`config.mk`:
```
export PLATFORM = asap7
export DESIGN_NAME = rank_order_encoder
export DESIGN_NICKNAME = d
export VERILOG_FILES = /design/src/rtl/rank_order_encoder.sv
export SDC_FILE = /design/constraint.sdc
export NUM_CORES = 2
export LEC_CHECK = 0
export ABC_AREA = 1
export BUFFER_PORTS_ARGS = -buffer_cell BUFx4_ASAP7_75t_R
export CORE_MARGIN = 2
export CORE_UTILIZATION = 45
export CORNER = BC
export DETAILED_ROUTE_END_ITERATION = 7
export PLACE_DENSITY_LB_ADDON = 0.2
export SLEW_MARGIN = 10
export SYNTH_ARGS = -nofsm -noshare
export SYNTH_HDL_FRONTEND = slang
export SYNTH_SLANG_ARGS = --single-unit
export TNS_END_PERCENT = 5
```
`constraint.sdc`:
```
# times in ps, capacitances in fF
create_clock -name CLK -period 420 [get_ports CLK]
set_input_delay 84 -clock CLK [delete_from_list [all_inputs] [get_ports CLK]]
set_output_delay 84 -clock CLK [all_outputs]
set_load 2 [all_outputs]
```
`src/rtl/rank_order_encoder.sv`:
```
// -----------------------------------------------------------------------------
// rank_order_encoder
//
// Purpose:
//   Buffers one multi-channel image streamed over a valid/ready port. It then
//   replays the pixels as AER events in descending-intensity order over a
//   four-phase REQ/ACK link. Ties are emitted in ascending channel, then
//   ascending pixel order.
//   Features:
//     - Pixels below a runtime threshold are never emitted.
//     - An optional event cap truncates the stream (k-winner).
//     - Each scan pass also finds the next lower occupied level, so empty
//       intensity levels cost no passes.
//
// Ports:
//   CLK             rising-edge clock
//   RST             asynchronous active-low reset
//   NEW_IMAGE       start pulse, accepted only in IDLE
//   THRESHOLD       minimum emitted value, latched on accepted NEW_IMAGE
//   MAX_EVENTS      event cap (0 = unlimited), latched on accepted NEW_IMAGE
//   PIX_DATA        streamed pixel
//   PIX_VALID       PIX_DATA valid
//   PIX_READY       high while loading
//   INFERENCE_DONE  abort request
//   IMAGE_ENCODED   one-cycle completion pulse
//   BUSY            high in every state except IDLE
//   EVENT_COUNT     events emitted for the current image
//   AERIN_ADDR      {channel[1:0], pixel_id}
//   AERIN_REQ       AER request
//   AERIN_ACK       AER acknowledge
// -----------------------------------------------------------------------------
module rank_order_encoder #(
  parameter int IMAGE_SIZE      = 256,
  parameter int IMAGE_SIZE_BITS = 8,
  parameter int PIXEL_W         = 8,
  parameter int CHANNELS        = 1,
  parameter int CNT_W           = IMAGE_SIZE_BITS + 3
) (
  input  logic                       CLK,
  input  logic                       RST,
  input  logic                       NEW_IMAGE,
  input  logic [PIXEL_W-1:0]         THRESHOLD,
  input  logic [CNT_W-1:0]           MAX_EVENTS,
  input  logic [PIXEL_W-1:0]         PIX_DATA,
  input  logic                       PIX_VALID,
  output logic                       PIX_READY,
  input  logic                       INFERENCE_DONE,
  output logic                       IMAGE_ENCODED,
  output logic                       BUSY,
  output logic [CNT_W-1:0]           EVENT_COUNT,
  output logic [IMAGE_SIZE_BITS+1:0] AERIN_ADDR,
  output logic                       AERIN_REQ,
  input  logic                       AERIN_ACK
);

  localparam int TOTAL  = CHANNELS * IMAGE_SIZE;
  localparam int IDX_W  = IMAGE_SIZE_BITS + 2;
  localparam int MEM_AW = (TOTAL > 1) ? $clog2(TOTAL) : 1;
  localparam logic [IDX_W-1:0] LAST_IDX = IDX_W'(TOTAL - 1);

  typedef enum logic [2:0] {
    S_IDLE,
    S_LOAD,
    S_SCAN,
    S_REQ,
    S_RELEASE,
    S_DONE
  } state_t;

  state_t                 r_state;
  logic [PIXEL_W-1:0]     r_mem [TOTAL];
  logic [IDX_W-1:0]       r_idx;
  logic [PIXEL_W-1:0]     r_thr;
  logic [CNT_W-1:0]       r_max_events;
  logic [PIXEL_W-1:0]     r_max;
  logic [PIXEL_W-1:0]     r_level;
  logic [PIXEL_W-1:0]     r_next_max;
  logic                   r_next_valid;
  logic                   r_abort;
  logic                   r_pix_ready;
  logic                   r_req;
  logic [IDX_W-1:0]       r_addr;
  logic                   r_encoded;
  logic                   r_busy;
  logic [CNT_W-1:0]       r_count;

  logic                   w_beat;
  logic                   w_last;
  logic [PIXEL_W-1:0]     w_pix;
  logic [PIXEL_W-1:0]     w_load_max;
  logic                   w_cand;
  logic                   w_nv;
  logic [PIXEL_W-1:0]     w_nmax;
  logic                   w_cap_hit;

  // Pixel storage has no reset; its contents are only meaningful after a load.
  always_ff @(posedge CLK) begin
    if (w_beat) begin
      r_mem[r_idx[MEM_AW-1:0]] <= PIX_DATA;
    end
  end

  assign w_beat     = (r_state == S_LOAD) && PIX_VALID && r_pix_ready;
  assign w_last     = (r_idx == LAST_IDX);
  assign w_pix      = r_mem[r_idx[MEM_AW-1:0]];
  assign w_load_max = (PIX_DATA > r_max) ? PIX_DATA : r_max;

  // Candidate for the next (lower) level: the value must be at or above the
  // threshold and below the current level. It must also beat what this pass
  // has found so far. The valid flag lets a level equal to the cleared
  // next_max value still be recorded.
  assign w_cand = (w_pix >= r_thr) && (w_pix < r_level) &&
                  (!r_next_valid || (w_pix > r_next_max));
  assign w_nv   = r_next_valid | w_cand;
  assign w_nmax = w_cand ? w_pix : r_next_max;

  assign w_cap_hit = (r_max_events != '0) && (r_count == r_max_events);

  // Main controller. All outputs are registered here. IMAGE_ENCODED defaults
  // low each cycle and is raised only on the transition into DONE, which
  // makes it a single-cycle pulse.
  always_ff @(posedge CLK or negedge RST) begin
    if (!RST) begin
      r_state      <= S_IDLE;
      r_idx        <= '0;
      r_thr        <= '0;
      r_max_events <= '0;
      r_max        <= '0;
      r_level      <= '0;
      r_next_max   <= '0;
      r_next_valid <= 1'b0;
      r_abort      <= 1'b0;
      r_pix_ready  <= 1'b0;
      r_req        <= 1'b0;
      r_addr       <= '0;
      r_encoded    <= 1'b0;
      r_busy       <= 1'b0;
      r_count      <= '0;
    end else begin
      r_encoded <= 1'b0;
      unique case (r_state)
        S_IDLE: begin
          if (NEW_IMAGE) begin
            r_state      <= S_LOAD;
            r_thr        <= THRESHOLD;
            r_max_events <= MAX_EVENTS;
            r_count      <= '0;
            r_idx        <= '0;
            r_max        <= '0;
            r_next_max   <= '0;
            r_next_valid <= 1'b0;
            r_abort      <= 1'b0;
            r_pix_ready  <= 1'b1;
            r_busy       <= 1'b1;
          end
        end

        S_LOAD: begin
          if (INFERENCE_DONE) begin
            r_pix_ready <= 1'b0;
            r_state     <= S_DONE;
            r_encoded   <= 1'b1;
          end else if (w_beat) begin
            r_max <= w_load_max;
            if (w_last) begin
              r_pix_ready <= 1'b0;
              // The running max including this final beat seeds the first
              // scan level; nothing at or above threshold means no events.
              if (w_load_max >= r_thr) begin
                r_state <= S_SCAN;
                r_level <= w_load_max;
                r_idx   <= '0;
              end else begin
                r_state   <= S_DONE;
                r_encoded <= 1'b1;
              end
            end else begin
              r_idx <= r_idx + IDX_W'(1);
            end
          end
        end

        S_SCAN: begin
          if (INFERENCE_DONE) begin
            r_state   <= S_DONE;
            r_encoded <= 1'b1;
          end else if (w_pix == r_level) begin
            // Channel-major storage makes the index equal to {channel, pixel}.
            r_addr  <= r_idx;
            r_req   <= 1'b1;
            r_state <= S_REQ;
          end else if (w_last) begin
            if (w_nv) begin
              r_level      <= w_nmax;
              r_next_max   <= '0;
              r_next_valid <= 1'b0;
              r_idx        <= '0;
            end else begin
              r_state   <= S_DONE;
              r_encoded <= 1'b1;
            end
          end else begin
            r_next_max   <= w_nmax;
            r_next_valid <= w_nv;
            r_idx        <= r_idx + IDX_W'(1);
          end
        end

        S_REQ: begin
          // An abort here is only remembered; REQ stays up until ACK.
          if (INFERENCE_DONE) begin
            r_abort <= 1'b1;
          end
          if (AERIN_ACK) begin
            r_req   <= 1'b0;
            r_count <= r_count + CNT_W'(1);
            r_state <= S_RELEASE;
          end
        end

        S_RELEASE: begin
          if (INFERENCE_DONE) begin
            r_abort <= 1'b1;
          end
          if (!AERIN_ACK) begin
            if (w_cap_hit || r_abort || INFERENCE_DONE) begin
              r_state   <= S_DONE;
              r_encoded <= 1'b1;
            end else if (w_last) begin
              // The emitted pixel equals the level, so it never contributes
              // to next_max; the pass result is already complete.
              if (r_next_valid) begin
                r_level      <= r_next_max;
                r_next_max   <= '0;
                r_next_valid <= 1'b0;
                r_idx        <= '0;
                r_state      <= S_SCAN;
              end else begin
                r_state   <= S_DONE;
                r_encoded <= 1'b1;
              end
            end else begin
              r_idx   <= r_idx + IDX_W'(1);
              r_state <= S_SCAN;
            end
          end
        end

        S_DONE: begin
          r_busy  <= 1'b0;
          r_state <= S_IDLE;
        end

        default: begin
          r_state     <= S_IDLE;
          r_busy      <= 1'b0;
          r_req       <= 1'b0;
          r_pix_ready <= 1'b0;
        end
      endcase
    end
  end

  assign PIX_READY     = r_pix_ready;
  assign IMAGE_ENCODED = r_encoded;
  assign BUSY          = r_busy;
  assign EVENT_COUNT   = r_count;
  assign AERIN_ADDR    = r_addr;
  assign AERIN_REQ     = r_req;

endmodule

```
-- After elaboration in Yosys (flattened, before gate mapping)
Memory sizes are Yosys's and may differ from the RTL's.
Cells that the tools add are included.
- bits in latches: 0
- register bits: 83
- input port bits: 33
- memories kept: 1
- memory bits (writable): 2048
- memory bits (read-only): 0
- word-level logic and storage cells: 188
- output and inout bits: 25
- memory list (memory ; words ; width ; rd ports ; clocked after Yosys merged registers in ; wr ports ; RTL line ; text):
    r_mem ; 256 ; 8 ; 1 ; 0 ; 1 ; 71 ; logic [PIXEL_W-1:0] r_mem [TOTAL];
- multipliers: 0
- mux-type cells: 95
- bitwise logic cells: 5
- add/sub/neg operators: 2
- equal/unequal tests: 31
- reductions and logical operators: 34
- div/mod/pow operators: 0
- shift-type cells: 0
- magnitude comparators: 5
- operators by type and width (kind ; number):
    $mux W8 ; 25
    $mux W10 ; 13
    $pmux W8 S3 ; 2
    $mux W3 ; 14
    $pmux W10 S4 ; 1
    $mux W1 ; 29
    $ne A2 B2 Y1 const B ; 14
    $mux W11 ; 2
    $pmux W11 S2 ; 1
    $ge A8 B8 Y1 ; 2
    $gt A8 B8 Y1 ; 2
    $pmux W8 S2 ; 1
    $pmux W3 S5 ; 1
    $reduce_and A13 Y1 ; 1
    $ne A3 B3 Y1 const B ; 4
    $pmux W1 S3 ; 4
    $reduce_and A4 Y1 ; 3
    $reduce_or A4 Y1 ; 3
    $add A11 B1 Y11 const B ; 1
    $eq A11 B11 Y1 ; 1
    $reduce_and A11 Y1 ; 1
    $reduce_bool A11 Y1 ; 1
    $add A10 B1 Y10 const B ; 1
    $eq A10 B8 Y1 const B ; 1
    24 further kinds ; 44

-- Longest topological paths before layout
An unclocked memory read counts as a cell.
- depth after elaboration: 10
- gate-level depth with buffers: 26
- depth with buffers taken out: 22

-- Worst setup path before layout
OpenSTA, ideal clock, no wires.
- kind: input to register
- from: input PIX_DATA[2]
- to: register r_level[1]
- buffers on the path: 2
- slack: 7.2 ps
- stages on the path: 19
- library setup time: 15.0 ps
- arrival time: 397.8 ps
- required time: 405.0 ps
- cells stage by stage: BUFx2 -> INVx1 -> NAND2x1 -> AND3x1 -> AO21x1 -> AO21x1 -> NAND2x1 -> AND2x2 -> NOR2x1 -> NAND2x1 -> AOI21x1 -> NAND3x1 -> OAI21x1 -> OAI21x1 -> NOR2x1 -> OAI21x1 -> BUFx6f -> AND2x2 -> AOI21x1
- cells in the longest elaborated chain, start to end: 7
- elaborated cells on any way between the ends: 10
- classes of those cells: 2 x order compare; 1 x eq/ne; 6 x mux; 1 x reduce/logical
- ends and longest elaborated chain (element ; RTL line ; text):
    start, declared ; 44 ; input logic [PIXEL_W-1:0] PIX_DATA,
    $gt A8 B8 Y1 ; 106 ; assign w_load_max = (PIX_DATA > r_max) ? PIX_DATA : r_max;
    $mux W8 * ; 106 ;
    parallel branches: the longest is 5 deep, another holds $ge A8 B8 Y1 ; n/a ;
    end signal, assigned ; 171 ; r_level <= w_load_max;
    end signal, assigned ; 194 ; r_level <= w_nmax;
    end signal, assigned ; 233 ; r_level <= r_next_max;
    end, declared ; 76 ; logic [PIXEL_W-1:0] r_level;
Every way passes the cells marked *. The select of a mux whose other input is x is not followed.
A chain may end at the register's enable or synchronous reset.

-- Worst setup path in the final report
- from: register r_idx[0]
- to: register r_next_max[5]
- cells in the longest elaborated chain, start to end: 9
- elaborated cells on any way between the ends: 19
- classes of those cells: 3 x order compare; 5 x eq/ne; 5 x mux; 1 x bitwise; 4 x reduce/logical; 1 x memory
- ends and longest elaborated chain (element ; RTL line ; text):
    start, declared ; 72 ; logic [IDX_W-1:0] r_idx;
    start signal, assigned ; 178 ; r_idx <= r_idx + IDX_W'(1);
    start signal, assigned ; 205 ; r_idx <= r_idx + IDX_W'(1);
    start signal, assigned ; 243 ; r_idx <= r_idx + IDX_W'(1);
    $mem_v2 Z256 W8 ; n/a ;
    $ge A8 B8 Y1 (tied with other cells) ; 112 ; assign w_cand = (w_pix >= r_thr) && (w_pix < r_level) &&
    $logic_and A1 B1 Y1 / $logic_or A1 B1 Y1 (equally long branches) ; 112, 113 ;
    $logic_and A1 B1 Y1 ; 112 ;
    $mux W8 ; 115 ; assign w_nmax = w_cand ? w_pix : r_next_max;
    $mux W8 ; 192 ; end else if (w_last) begin
    $mux W8 ; 187 ; end else if (w_pix == r_level) begin
    $mux W8 ; 184 ; if (INFERENCE_DONE) begin
    $pmux W8 S3 ; 141 ; unique case (r_state)
    end signal, assigned ; 203 ; r_next_max <= w_nmax;
    end, declared ; 77 ; logic [PIXEL_W-1:0] r_next_max;
Parallel ways exist; a longest one is shown, timed or not. The select of a mux whose other input is x is not followed.

==> flow_summary.toml <==
[synthesis]
synth_top_area_cell = "DFFHQNx1"
ys_ff_latch = 2131
postSynthCellCount = 14120
synthSimpleGateAreaFrac = 0.2309
synth_compound_area_frac = 0.3063
synth_flop_cell = "DFFHQNx1"
syn_area_um2 = 1718
postSynth.asyncResetShare = 0.03895
synth_comb_area_leader = "compound AO/OA/AOI/OAI gates"
yosysTopAreaCellShare = 0.3477
ys_seq_area_frac = 0.3660
yosys_warnings = 1
synth.area.top_cells = "DFFHQNx1 (35%), NOR2x1 (13%), AO21x1 (7.8%), NAND2x1 (7.6%), OAI21x1 (7.0%)"
synth-adder-area-share = 0.0002292
ys_types = 45
synth-xor-area-share = 0.001401
synth_area_per_cell_um2 = 0.1216

[die]
std_cell_rows = 228
die_w_um = 65.78
core_area_um2 = 3800
start_util = 0.4521
io_pins = 58
fp.dieH_um = 65.78
dieArea_um2 = 4327

[global_routing]
overflow = 0
grt_pass1_vias = 105364
grt_start_max_net_pins = 73
track_usage = 0.1319
grt_pass1_wl_um = 69390

[worst_setup_path]
arrival_ps = 588
startpoint = "r_idx[0]"
cp-endpoint = "r_next_max[5]"
critPathSlowestCell = "DFFASRHQNx1"
rr_endpoint = "r_next_max[5]"
crit_family = "buffers and inverters"
cp-end-kind = "flop"
cp.required_ps = 509
crit_type = "flop to flop"
cp-start-kind = "flop"
crit_fanout = 15
r2r-start = "r_idx[0]"
critical_path_cell_count = 25
cp_num_buf_inv = 8
rr_worst_depth = 25
slowest_delay_ps = 49
rrSetupSlack_ps = -80

[detailed_routing]
routed_wl_um = 49380
ant_nets = 0
firstDrtPassIters = 5
drt-initial-drc-count = 2070
vias_per_cell = 8.206
vias = 126039
wl_per_cell_um = 3.215
drcViolationCount = 0

[clock_tree]
cts.reportedPaths.clkPinSlew_ps = 15
insertion_delay_ps = 110
cts-root-buf = "BUFx16f"
numClockSinks = 2131
cts_max_level = 3
clk_path_buf_depth = 4
cts_buffers = 118
cts_tree = "done"

[timing]
rsz0062_at_grt = "true"
slew_headroom = 0.05559
fin_skew_ps = 13.43
fin_tns_setup_ps = -3074
min_period_over_period = 1.190
min_period_ps = 499.7
hold_viol = 0
worstMarginPinSlew_ps = 302.2
setup_ws_ps = -79.66
whs_ps = 17.54
maxSlewViolCount = 0
fmax_mhz = 2001
setup_viol = 42

[finish]
syn_to_final_growth_pct = 8.389
drive_gt1_frac = 0.1604
fill_cells = 20090
insertedDiodeCount = 0
utilization = 0.4900
fin_cells = 15360
final_nets = 14617

[status]
violations = "setup timing"
status = "finished with violations"

[power_and_ir_drop]
power_density_nw_per_um2 = 13610
ir_drop_mv = 6.045
p_leak_nw = 1298

[placement]
gp_congestion = 0.6105
hpwl_um = 35930
dp_cells = 15055
io_buffers = 57

[flow_run]
maxCapViolations = 0

[worst_hold_path]
hp-class = "input pin to asynchronous set/reset pin"
## logic make-up (layout without fill, tap and decap cells)
family	count (synthesis)	in the layout
other cells	1	83
flops	2131	2131
fa+ha+maj	3	3
buf+inv	2697	3169
simple gates	4486	4486
compound gates	4787	4787
xor+xnor	15	15
## worst min-delay path: stages
cell   delay (ps)
BUFx2          10
BUFx2          11
BUFx4          33
## Yosys cell counts (2+ instances only)
cell and n:
NAND2x2 10, AND2x2 115, AOI21x1 880, MAJx2 3
AO32x1 20, BUFx12f 9, OA21x2 600, BUFx4 11
BUFx6f 73, AO21x1 1531, BUFx2 701, BUFx5 44
OAI22x1 340, NOR2x1 2523, XOR2x2 14, DFFASRHQNx1 83
NAND2x1 1490, NOR3x1 12, DFFHQNx1 2048, INVx1 1627
OR2x2 7, NAND3x1 28, INVx3 2, INVx2 7
AND4x1 4, NOR2x2 8, BUFx4f 60, OA211x2 3
AO22x1 8, AOI22x1 376, OAI21x1 1026, AND3x1 278
OR3x1 3, OR4x1 5, BUFx3 161
## per-layer routing
layer	vias to the layer above	wire [um]	track usage
M1	46501	-	-
M2	71681	19100	0.3201
M3	7268	23570	0.2666
M4	585	5760	0.03747
M5	4	946	0.01646
M6	0	3	0
M7	-	0	0
## placed cells by master (no fill, tap or decap), drive strengths merged
master	count
OA211	3
DFFASRHQN	83
TIEHI	83
OAI21	1026
AO221	1
NOR3	12
OR5	1
OA22	1
AOI21	880
NOR2	2531
AO32	20
AND2	116
BUF	1495
NAND3	28
AO21	1531
INV	1669
XOR2	14
NAND2	1500
AND4	4
OAI22	340
DFFHQN	2048
OA21	600
CKINVDC	5
OR4	5
MAJ	3
AO22	8
OR2	7
AND5	1
AOI211	1
AOI22	376
XNOR2	1
OR3	3
AND3	278
## worst min-delay path by stage
stage,startpoint,endpoint,slack [ps],cells after the start
3_5_place_dp,r_abort,r_abort,40,1
4_1_cts,AERIN_ACK,EVENT_COUNT[10],1,4
3_3_place_gp,r_abort,r_abort,39,1
6_report,RST,r_max_events[10],18,3
2_1_floorplan,PIX_READY,PIX_READY,37,1
5_1_grt,RST,r_max_events[8],5,3
## layout make-up
cell class | instances | area (um2) | share of cell area
sequential | 2131 | 628.7 | 0.3377
clock buffer | 174 | 61.35 | 0.03295
tap | 686 | 20.00 | 0.01074
tie | 83 | 3.630 | 0.001950
multi-input combinational | 9291 | 927.9 | 0.4984
inverter | 1638 | 72.86 | 0.03913
timing repair buffer | 1321 | 143.1 | 0.07687
clock inverter | 36 | 4.214 | 0.002263
## repair_timing
item,CTS,global route
cloned,5,2
setup buffers,23,2
pin swaps,74,23
hold endpoints to repair,87,0
setup endpoints to repair,42,43
hold buffers,63,0
resized for setup,76,13
## registers in the layout (all words and copies together) (netlist names), 3 cells and up
| name | flops |
|---|---|
| r_mem | 2048 |
| EVENT_COUNT | 11 |
| r_max_events | 11 |
| AERIN_ADDR | 10 |
| r_idx | 10 |
| r_level | 8 |
| r_max | 8 |
| r_next_max | 8 |
| r_thr | 8 |
| r_state | 3 |
## power by group
| part | internal, mW | total [mW] | switching, mW |
|---|---|---|---|
| Combinational | 3.51 | 10.0 | 6.49 |
| Sequential | 7.79 | 7.96 | 0.173 |
| Clock | 4.42 | 7.38 | 2.96 |
| Total | 15.7 | 25.3 | 9.62 |
## per-stage QoR
step / worst slack, ps / total power [mW] / cell area, um2
after CTS: -62.25 / 25.26 / 1860
after detailed placement: -64.79 / 17.86 / 1783
after global placement: -65.95 / 17.86 / 1783
final: -79.66 / 25.34 / 1862
after floorplan: 7.249 / 15.36 / 1721
after global routing: -94.48 / 25.87 / 1862
(Power assumes the default switching activity.)
